$ cat src/rtl/nand_read_unit_pkg.sv
// Shared ONFI controller definitions: timing constants in clk cycles,
// read-engine state encoding and the bus-width helper.
package nand_read_unit_pkg;

    // Write-side timing used by the command/address latch unit
    localparam int t_wp   = 2;
    localparam int t_wh   = 2;
    localparam int t_clh  = 1;

    // Read-side timing; t_rp must cover t_rea because data is sampled at the end of RE# low
    localparam int t_rp   = 2;
    localparam int t_reh  = 2;
    localparam int t_rea  = 2;
    localparam int t_rhoh = 0;

    typedef enum logic [1:0] {
        ST_IDLE  = 2'd0,
        ST_LOW   = 2'd1,
        ST_HIGH  = 2'd2,
        ST_STALL = 2'd3
    } rd_state_t;

    // x8 devices only drive IO[7:0]; the upper byte is undefined and forced to zero
    function automatic logic [15:0] bus_word(input logic x16, input logic [15:0] d);
        return x16 ? d : {8'h00, d[7:0]};
    endfunction

endpackage

$ cat src/rtl/nand_delay_counter.sv
// Loadable down-counter; expired flags the final cycle of a loaded interval.
module nand_delay_counter #(
    parameter int W = 16
) (
    input  logic         clk,
    input  logic         reset,
    input  logic         load,
    input  logic [W-1:0] load_val,
    output logic         expired
);

    logic [W-1:0] cnt;

    // Load wins; otherwise count down and park at zero
    always_ff @(posedge clk) begin
        if (reset)
            cnt <= '0;
        else if (load)
            cnt <= load_val;
        else if (cnt != '0)
            cnt <= cnt - W'(1);
    end

    assign expired = (cnt == W'(1));

endmodule

$ cat src/rtl/nand_read_unit.sv
// ONFI data-out engine: drives RE# pulses, samples the I/O bus at the end of
// each low phase and offers each word on a single-entry valid/ready slot.
module nand_read_unit
    import nand_read_unit_pkg::*;
#(
    parameter int T_RP  = t_rp,
    parameter int T_REH = t_reh
) (
    input  logic        clk,
    input  logic        reset,
    input  logic        activate,
    input  logic [15:0] count,
    input  logic        bus_x16,
    input  logic [15:0] nand_data_in,
    output logic        read_enable,
    output logic [15:0] data_out,
    output logic        data_valid,
    input  logic        data_ready,
    output logic        busy,
    output logic        done
);

    rd_state_t   state;
    logic [15:0] remaining;
    logic        x16_q;
    logic        dly_load;
    logic [15:0] dly_val;
    logic        dly_expired;
    logic        slot_free;
    logic        phase_end;

    // Slot may be refilled when empty or being drained this cycle
    assign slot_free = !data_valid || data_ready;
    // End of RE# high time, or any cycle spent waiting in STALL
    assign phase_end = (state == ST_HIGH && dly_expired) || (state == ST_STALL);

    // Reload the delay counter on every entry into LOW or HIGH
    always_comb begin
        dly_load = 1'b0;
        dly_val  = 16'(T_RP);
        case (state)
            ST_IDLE:  dly_load = activate && (count != 16'd0);
            ST_LOW: begin
                dly_load = dly_expired;
                dly_val  = 16'(T_REH);
            end
            ST_HIGH:  dly_load = dly_expired && (remaining != 16'd0) && slot_free;
            ST_STALL: dly_load = (remaining != 16'd0) && slot_free;
            default:  dly_load = 1'b0;
        endcase
    end

    nand_delay_counter #(.W(16)) u_delay (
        .clk      (clk),
        .reset    (reset),
        .load     (dly_load),
        .load_val (dly_val),
        .expired  (dly_expired)
    );

    // Burst sequencer with registered RE#, slot and status outputs
    always_ff @(posedge clk) begin
        if (reset) begin
            state       <= ST_IDLE;
            remaining   <= 16'd0;
            x16_q       <= 1'b0;
            read_enable <= 1'b1;
            data_out    <= 16'd0;
            data_valid  <= 1'b0;
            busy        <= 1'b0;
            done        <= 1'b0;
        end else begin
            done <= 1'b0;
            if (data_valid && data_ready)
                data_valid <= 1'b0;

            case (state)
                ST_IDLE: begin
                    read_enable <= 1'b1;
                    busy        <= 1'b0;
                    if (activate) begin
                        if (count != 16'd0) begin
                            remaining   <= count;
                            x16_q       <= bus_x16;
                            read_enable <= 1'b0;
                            busy        <= 1'b1;
                            state       <= ST_LOW;
                        end else begin
                            done <= 1'b1;
                        end
                    end
                end
                ST_LOW: begin
                    // Sample coincides with RE# rising; slot is always empty here
                    if (dly_expired) begin
                        data_out    <= bus_word(x16_q, nand_data_in);
                        data_valid  <= 1'b1;
                        read_enable <= 1'b1;
                        remaining   <= remaining - 16'd1;
                        state       <= ST_HIGH;
                    end
                end
                ST_HIGH, ST_STALL: begin
                    read_enable <= 1'b1;
                    if (phase_end) begin
                        if (!slot_free) begin
                            state <= ST_STALL;
                        end else if (remaining == 16'd0) begin
                            busy  <= 1'b0;
                            done  <= 1'b1;
                            state <= ST_IDLE;
                        end else begin
                            read_enable <= 1'b0;
                            state       <= ST_LOW;
                        end
                    end
                end
                default: state <= ST_IDLE;
            endcase
        end
    end

endmodule
$ cat config.mk
export PLATFORM = ihp-sg13g2
export DESIGN_NAME = nand_read_unit
export DESIGN_NICKNAME = d
export VERILOG_FILES = /design/src/rtl/nand_read_unit_pkg.sv /design/src/rtl/nand_delay_counter.sv /design/src/rtl/nand_read_unit.sv
export SDC_FILE = /design/constraint.sdc
export NUM_CORES = 1
export LEC_CHECK = 0
export BUFFER_PORTS_ARGS = -buffer_cell sg13g2_buf_2
export CELL_PAD_IN_SITES_DETAIL_PLACEMENT = 1
export CELL_PAD_IN_SITES_GLOBAL_PLACEMENT = 1
export CORE_MARGIN = 22
export CORE_UTILIZATION = 38
export CTS_CLUSTER_SIZE = 5
export DETAILED_ROUTE_END_ITERATION = 12
export PLACE_DENSITY_LB_ADDON = 0.1
export SLEW_MARGIN = 40
export SYNTH_ARGS = -nofsm -noshare
export SYNTH_HDL_FRONTEND = slang
export SYNTH_HIERARCHICAL = 1
export SYNTH_SLANG_ARGS = --single-unit
$ cat constraint.sdc
create_clock -name clk -period 6.47 [get_ports clk]
set_input_delay 0 -clock clk [delete_from_list [all_inputs] [get_ports clk]]
set_output_delay 0 -clock clk [all_outputs]
set_load 0.03 [all_outputs]
==> summary by stage, run 1 <==
Status
The flow ran to the end, and the final reports show no timing, DRC or antenna violations.

Place
After legalization and detailed placement, the total HPWL measured 10300 um. The routability congestion estimate from global placement is ~0.52. The number of I/O port buffers is 56. The post-place instance area is 6820 um^2.

Synthesis
The count of mapped cells out of synthesis is 389. The cell area that synthesis handed to floorplanning was 5840 um^2. The number of synthesis warnings is 4. The top cell type by area accounts for 46.2% of the synthesized area. Yosys attributes the largest share of cell area to sg13g2_dfrbpq_1 46%, sg13g2_a21oi_1 8.9%, sg13g2_nand2_1 5.3%.

The distinct cell type count of the synthesized netlist is 35. The biggest area consumer among synthesized cells is sg13g2_dfrbpq_1. After synthesis the netlist holds a flip-flop and latch count of between 50 and 60. A synthesized cell averages 15.0 um^2. The register area share after synthesis is 46.2%.

STA
The final-report max-slew violation count came to 0. For the final database, setup skew stands at 0.00820 ns. Of the available clock period, the critical path in the final layout requires 37.3%. The number of hold violations in the final report came to 0. The setup TNS is 0 ns.

The max-fanout violation count is 0. Timing would allow up to 414 MHz. Setup violations remaining at the end of the flow were counted as 0.

For the pin with the worst max-slew slack, the measured transition is 0.447 ns. The headroom to the max-slew limit is approximately 82%. Setup repair after global routing left no endpoint under its margin.

The final critical delay including setup and external delays is between 2 and 2.5 ns.

Critical path
The register-to-register setup slack is just over 4 ns. The number of cells on the worst reg-to-reg path is 11. The worst setup path is captured at a flop.

Of all nets on the critical path, the largest fanout is 7. At the worst endpoint, the arrival time is 2.51 ns. The start of the worst register-to-register path is u_delay/cnt[12]. The endpoint identified for the worst register-to-register timing path is u_delay/cnt[10].

STA puts the critical path data required time at 6.57 ns. STA classifies the critical path startpoint as a flop. The start-to-end type of the worst setup path is flop to flop.

Floorplanning
The top-level I/O count is 57. The initialized floorplan defines 32 standard-cell rows. The die is 168 um tall. The initial utilization of the core area, before any placement, comes to 39.1%. The design received a total of 0 well taps at floorplan. The area of the core region is 14900 um^2. The area enclosed by the die boundary is 28200 um^2. The horizontal die dimension is 168 um.

Worst hold path
The tightest min-delay check is of the input pin to flop type. The number of instances on the worst hold path is 3. The hold-critical path endpoint is remaining[0]. The critical hold path startpoint is count[0].

Cells and area
The multi-input gate area in the final layout is 2800 um^2. After routing the design area is 7250 um^2. The layout has 1062 filler cells. The number of nets in the finished design is 584. 0 antenna diodes ended up in the layout. The post-route netlist has between 10% and 20% of its cells at a drive strength greater than 1. Relative to the synthesized area, the layout overhead comes to 24.2%.

Across the whole layout, storage elements account for around 2700 um^2.

Detailed routing
The wire length per cell is 24.0 um. The via count is 3144. The detail route stage leaves a number of antenna-violating nets equal to 0. The first-pass iteration count of the detailed router is 4.

The DRC violations left is 0. After detailed routing, the total wire length is roughly 13000 um. After the first detailed-routing iteration, the DRC count stood at 151. The via count normalized by instance count is 5.76.

Clock tree
The maximum clock insertion buffer count is 2. The clock edge transition at the registers on the reported setup and hold paths is approximately 0.050 ns. The sink count of the clock tree is 55. Once the clock tree was built, the setup fixing pass inserted 0 buffers. The clock tree from TritonCTS is done.

The H-tree depth is 3. Buffers inserted during clock tree synthesis total 9. The number of gates given a new drive strength after cts is 0.

Clock latency on the worst-skew pair, taken at its later pin, is 0.24 ns. The clock root buffer master is sg13g2_buf_4. Buffers inserted to repair hold after CTS numbered 18.

Power
The largest voltage drop on the vdd net is 1.47 mV. In this run the static leakage power is 459 nW. In this run the power density over the cells is 105 nW/um^2.

Global route
The largest net degree at the start of global routing is 9. The total routing usage reported by global routing is 6.41%. The wire length of the first global-routing pass is 21100 um. The number of antenna violations at the first check in global routing was 0.

Summed over all layers, the global routing overflow is 0. The via count of the first global-routing pass is 3399.

Job
Max-cap violations in this run came to 0.
[how the worst max path moves through the flow]
stage / start / to / slack [ns] / cells past startpoint
after floorplan: u_delay/cnt[12] / u_delay/cnt[5] / 4.33 / 13
after global routing: u_delay/cnt[12] / u_delay/cnt[13] / 3.80 / 11
after detailed placement: u_delay/cnt[12] / u_delay/cnt[10] / 4.06 / 11
after global placement: u_delay/cnt[12] / u_delay/cnt[10] / 4.22 / 11
after CTS: u_delay/cnt[12] / u_delay/cnt[10] / 4.02 / 11
final: u_delay/cnt[12] / u_delay/cnt[10] / 4.06 / 11
[metal layers]
| layer | track usage, % | wire (um) | vias up |
|---|---|---|---|
| Metal5 | 0 | 0 | - |
| Metal3 | 9.66 | 5550 | 35 |
| Metal4 | 0 | 200 | 0 |
| Metal1 | - | - | 1678 |
| Metal2 | 16.8 | 7380 | 1431 |
[registers in the layout, indices dropped and copies added (netlist names)]
register and cells:
data_valid 1, u_delay/cnt 16, data_out 16, remaining 16, busy 1, read_enable 1
done 1, state 2, x16_q 1
[layout make-up]
cell class / instances / share of cell area [%]
clock buffers: 9 / 1.80
tie cells: 71 / 7.11
repair buffers: 105 / 14.2
inverters: 14 / 1.05
multi-input cells: 291 / 38.6
flip-flops and latches: 55 / 37.2
clock inverters: 1 / 0.0751
[kinds of logic (layout without fill, tap and decap cells)]
family                 after synthesis  after routing  synth area share (%)
AND/OR/NAND/NOR                    180            180                  29.0
AO/OA/AOI/OAI                      105            105                  17.2
flip-flops                          55             55                  46.2
buffers and inverters               40            129                  5.47
multiplexers                         5              5                  1.55
other                                3             71                 0.373
XOR/XNOR                             1              1                 0.249
[synthesized netlist by cell type (all sizes together)]
cell type / n
a21o: 3
a21oi: 58
a221oi: 4
a22oi: 8
and2: 7
and3: 1
and4: 5
buf: 26
dfrbpq: 55
inv: 14
mux2: 5
nand2: 43
nand2b: 3
nand3: 26
nand3b: 1
nand4: 5
nor2: 27
nor2b: 5
nor3: 15
nor4: 23
o21ai: 32
or2: 12
or3: 3
or4: 4
tiehi: 2
tielo: 1
xor2: 1
[report_power, final]
group | total, mW | switching (mW) | internal (mW)
clock network | 0.126 | 0.0736 | 0.0519
logic | 0.131 | 0.0776 | 0.0536
registers | 0.502 | 0.0156 | 0.486
[layout by cell type, fill, tap and decap left out, types with 26 or more instances in the layout]
cell type	instances
sg13g2_o21ai_1	32
sg13g2_nand2_1	43
sg13g2_nor2_1	27
sg13g2_dfrbpq_1	55
sg13g2_buf_2	56
sg13g2_nand3_1	26
sg13g2_buf_1	31
sg13g2_a21oi_1	57
sg13g2_tiehi	56
[through the flow]
stage	util (%)	power (mW)	hold WS [ns]	instances	worst slack, ns
after global routing	48.6	0.796	0.0191	546	3.80
after CTS	48.6	0.764	0.00717	546	4.02
final	48.6	0.759	0.0208	546	4.06
after global placement	45.7	0.629	0.171	518	4.22
after detailed placement	45.7	0.632	0.181	518	4.06
after floorplan	-	0.597	0.106	457	4.33
[worst max-delay path: stages (launching register included)]
cell and delay [ns]:
sg13g2_dfrbpq_1 0.22, sg13g2_nor4_1 0.33, sg13g2_nand3_1 0.16, sg13g2_nor4_1 0.41, sg13g2_or2_1 0.16, sg13g2_nand3_1 0.13, sg13g2_nand2b_2 0.15, sg13g2_nand2_1 0.14
sg13g2_buf_1 0.18, sg13g2_buf_1 0.18, sg13g2_a21oi_1 0.06, sg13g2_a221oi_1 0.15
(Power assumes the default switching activity.)
==> inputs of run 2 (changes only) <==
--- a/config.mk
+++ b/config.mk
@@ -5,6 +5,7 @@
 export SDC_FILE = /design/constraint.sdc
 export NUM_CORES = 1
 export LEC_CHECK = 0
+export ABC_AREA = 1
 export BUFFER_PORTS_ARGS = -buffer_cell sg13g2_buf_2
 export CELL_PAD_IN_SITES_DETAIL_PLACEMENT = 1
 export CELL_PAD_IN_SITES_GLOBAL_PLACEMENT = 1
==> constraint.sdc (replaced) <==
create_clock -name clk -period 2.1 [get_ports clk]
set_input_delay 0 -clock clk [delete_from_list [all_inputs] [get_ports clk]]
set_output_delay 0 -clock clk [all_outputs]
set_load 0.03 [all_outputs]
==> run 2 against run 1 <==
  * Register-to-register slack worse by 3.9 ns
  * Count of clock-buffer cells in the layout unchanged
  * Sequential cell count unchanged
  * Worst setup slack worse by 3.9 ns
  * Combinational power rose to 6.1 times the previous value
  * Via count down 6.2%
  * Synthesized cell count down 0.77%
  * Hold slack worse by 0.0097 ns
  * First-iteration DRC count down 51%
  * Sequential share of layout area down 0.37 points
  * Clock power rose to 3.0 times the previous value
==> summary by stage, run 2 <==
STA
Setup repair after global routing could not meet its margin everywhere. The headroom to the max-slew limit was 89.0% (+6.8 points). The count of final setup violators came to 0 (unchanged). The transition time at the pin with the least slew margin was 0.277 ns (-0.170 ns). The setup TNS is 0 ns (unchanged). The fmax came to 506 MHz (+22%). The max-fanout violation count is 0 (unchanged). The tightest hold margin is 0.0111 ns (-0.00974 ns). The clock skew after layout is 0.00539 ns (-0.00281 ns). The portion of the clock cycle consumed by the worst path in the final layout is 94.1% (+57 points). The final-report max-slew violation count is 0 (unchanged). The number of hold violations in the final report is 0 (unchanged). The setup slack after layout was 0.125 ns (-3.93 ns).

The final critical delay including setup and external delays is 1.98 ns (-0.438 ns).

Critical path
The slowest cell on the critical path is sg13g2_dfrbpq_2. The highest net fanout along the worst path is 6 (-1). Walking the worst path, the cells encountered are nor2_2 -> nand4_1 -> nor3_2 -> nand4_1 -> nor3_2 -> nand3_1 -> nor2_2 -> nand2_2 -> nand2_2 -> nand2_2 -> inv_2 -> nand3_1 -> nand2_2 -> buf_8 -> a21oi_1. The start-to-end type of the worst setup path is flop to flop. The required time at the endpoint of the critical path is 2.21 ns (-4.36 ns). The worst setup path is launched from a flop.

The buffering stage count on the worst path with inverters included is 2 (unchanged). The data arrival time at the worst-slack endpoint is 2.08 ns (-0.43 ns). STA classifies the critical path endpoint as a flop. The delay of the slowest cell on the worst path was 0.21 ns (-0.20 ns).

The cell family contributing the most delay on the critical path is simple AND/OR/NAND/NOR gates. The cell occurring most often along the worst timing path is sg13g2_nand2_2.

Power
The largest voltage drop on the vdd net was 5.40 mV (+270%). The switching power total is 0.777 mW (+370%). The clock network power share came to 13.3% (-3.3 points). The portion of total power attributed to combinational logic is 27.7% (+10 points). The switching share of power is 26.9% (+5.0 points).

The sequential group share of total power is 59.0% (-7.1 points). The leakage power was 394 nW (-14%). The total power of the final layout is 2.88 mW (+280%).

The power density over the cells came to 393 nW/um^2 (+280%). The internal power came to 2.11 mW (+260%).

Synthesis
The average size of a mapped cell was 14.2 um^2 (-5.2%). The number of synthesis warnings is 4 (unchanged). The post-synthesis share of cell area spent on and, or, nand and nor gates is 24.3% (-4.6 points).

The area fraction of the dominant cell type after synthesis came to 49.1% (+2.9 points). The share of the synthesized netlist area taken by xor and xnor gates came to 1.32% (+1.1 points). sg13g2_a21oi_1 is the most common cell in the netlist.

After synthesis, the most frequently instantiated cells are 64 x sg13g2_a21oi_1, 59 x sg13g2_nand2_1, 55 x sg13g2_dfrbpq_1, 44 x sg13g2_inv_1, 37 x sg13g2_o21ai_1. The area of the mapped netlist is 5490 um^2 (-6.0%). The count of mapped cells out of synthesis was 386 (-0.77%). The share of the synthesized area in compound gates (AO/OA/AOI/OAI) was 18.7% (+1.4 points). The register area share after synthesis is 49.1% (+2.9 points). The distinct cell type count of the synthesized netlist is 25 (-29%). By area the synthesized netlist is led by sg13g2_dfrbpq_1 49%, sg13g2_a21oi_1 11%, sg13g2_nand2_1 7.8%. The dominant register cell in the synthesized netlist is sg13g2_dfrbpq_1. The biggest area consumer among synthesized cells is sg13g2_dfrbpq_1. The dominant combinational cell family by area after synthesis is simple AND/OR/NAND/NOR gates. The proportion of synthesized area in mux cells is 0% (-1.6 points). The flip-flop and latch count after synthesis is 55 (unchanged).

Detailed routing
The iteration-0 DRC count of the detailed router is 74 (-51%). The wire length per cell is 21.4 um (-11%). The DRC violations left is 0 (unchanged). The wire length on Metal4 is 76 um (-62%). The post-detailed-routing wire length was 12300 um (-6.2%). The wire length the detailed router placed on Metal2 is 7050 um (-4.5%). The via count normalized by instance count is 5.14 (-11%).

The via count is 2950 (-6.2%). The first-pass iteration count of the detailed router came to 4 (unchanged). The number of nets with antenna violations after detailed routing is 0 (unchanged).

The wire length on Metal3 is 5190 um (-6.5%).

Clock tree
The number of CTS-inserted buffers is 9 (unchanged). The H-tree depth is 3 (unchanged). The tree is rooted in a sg13g2_buf_4. The maximum clock insertion buffer count is 2 (unchanged). The clock tree from TritonCTS is done. The sink count of the clock tree is 55 (unchanged). The insertion delay of the later-clocked pin in the worst-skew pair is 0.23 ns (about the same). The clock edge transition at the registers on the reported setup and hold paths was 0.05 ns (about the same).

Place
The count of placed standard cells including taps is 527 (+1.7%). The number of I/O port buffers was 56 (unchanged). The half-perimeter wire length after placement came to 9630 um (-6.3%). The routability congestion estimate from global placement is 0.541 (+3.8%). The worst slack after detailed placement is 0.0681 ns (-3.99 ns).

The post-place instance area is 6620 um^2 (-3.0%).

Cells and area
The cell area after layout is 7330 um^2 (+1.2%). The most common cell after layout, fill and taps aside is sg13g2_a21oi_1. The layout filler cell count is 1036 (-2.4%). The area growth from synthesis to layout is 33.6%. The final cell utilization of the core came to 52.1% (+3.6 points). The number of nets in the finished design was 612 (+4.8%). The multi-input gate area in the final layout was 2450 um^2 (-12%).

The final antenna diode count is 0 (unchanged). The fraction of layout instances using a drive strength above 1 is 16.4% (+2.6 points). The sequential standard cell area came to 2700 um^2 (+0.13%). The library cells used most frequently in the layout, excluding fill and tap cells, are 64 x sg13g2_a21oi_1, 62 x sg13g2_buf_2, 58 x sg13g2_nand2_1. The largest registers in the layout are data_out (16), remaining (16), u_delay/cnt (16). The number of cells in the finished layout apart from fillers is 574 (+5.1%).

Floorplanning
The area of the core region is 14100 um^2 (-5.8%). The starting density of the core is 39.0% (-0.086 points). The top-level I/O count is 57 (unchanged).

The number of cell rows is 31 (-3.1%). The die height is 164 um (-2.2%). The number of tap instances was 0 (unchanged). The area enclosed by the die boundary came to 26900 um^2 (-4.4%). The horizontal die dimension came to 164 um (-2.2%).

Worst hold path
The worst hold path class is input pin to flop.

Global route
The via count of the first global-routing pass came to 3167 (-6.8%). The number of antenna violations at the first check in global routing is 0 (unchanged). The total routing usage reported by global routing is 6.37% (-0.045 points).

The largest net degree at the start of global routing is 9 (unchanged). The sum of overflow across all layers after global routing is 0 (unchanged). The wire length of the first global-routing pass is 19600 um (-7.3%).

Job
The number of maximum-capacitance constraint violations is 0 (unchanged).

Status
The run finished with clean final reports.
-- run 2: cell count changes after synthesis, moves of 7 or more --
cell / change
sg13g2_a21oi_1: +7
sg13g2_a22oi_1: -8
sg13g2_inv_1: +30
sg13g2_nand2_1: +16
sg13g2_nor3_1: -12
sg13g2_nor4_1: -13
sg13g2_or2_1: -12
-- run 2: cells by family (layout without fill, tap and decap cells) --
group | count (synthesis) | count (layout)
other | 3 | 71
AND/OR/NAND/NOR | 156 | 156
buffers and inverters | 58 | 178
AO/OA/AOI/OAI | 109 | 109
flip-flops | 55 | 55
XOR/XNOR | 5 | 5
-- run 2: path summary, 6_finish.rpt --
kind	startpoint	to	slack, ns	depth (start not counted)
max	remaining[1]	u_delay/cnt[5]	0.12	15
min	count[14]	remaining[14]	0.01	3
max reg2reg	remaining[1]	u_delay/cnt[5]	0.12	15
min reg2reg	data_out[11]	data_out[11]	0.31	2
-- run 2: routing by layer --
layer | share of wire [%] | vias to the layer above | track usage (%)
Metal5 | 0 | - | 0
Metal4 | 0.62 | 0 | 0
Metal3 | 42 | 21 | 9.55
Metal2 | 57 | 1289 | 16.8
Metal1 | - | 1640 | -
-- run 2: layout make-up --
cell class / count / area share, %
clock buffer: 9 / 1.78
clock inverter: 1 / 0.0742
inverter: 44 / 3.29
multi-input combinational: 270 / 33.5
sequential: 55 / 36.8
tie: 71 / 7.03
timing repair buffer: 124 / 17.5
-- run 2: power by group through the flow --
stage          clock, mW  combinational (mW)  sequential, mW
6_report           0.383               0.798            1.70
5_1_grt            0.433               0.900            1.72
4_1_cts            0.404               0.739            1.70
3_5_place_dp           0               0.704            1.72
3_3_place_gp           0               0.686            1.72
2_1_floorplan          0               0.495            1.71
-- run 2: timing repair --
action,in CTS,in global routing
hold endpoints to repair,26,0
hold buffers,24,0
gates resized for setup,0,20
setup buffers,0,13
setup endpoints to repair,0,20
-- run 2: tightest hold or removal path: stages --
cell and delay [ns]:
sg13g2_buf_2 0.06, sg13g2_a21oi_1 0.08, sg13g2_a21oi_1 0.07
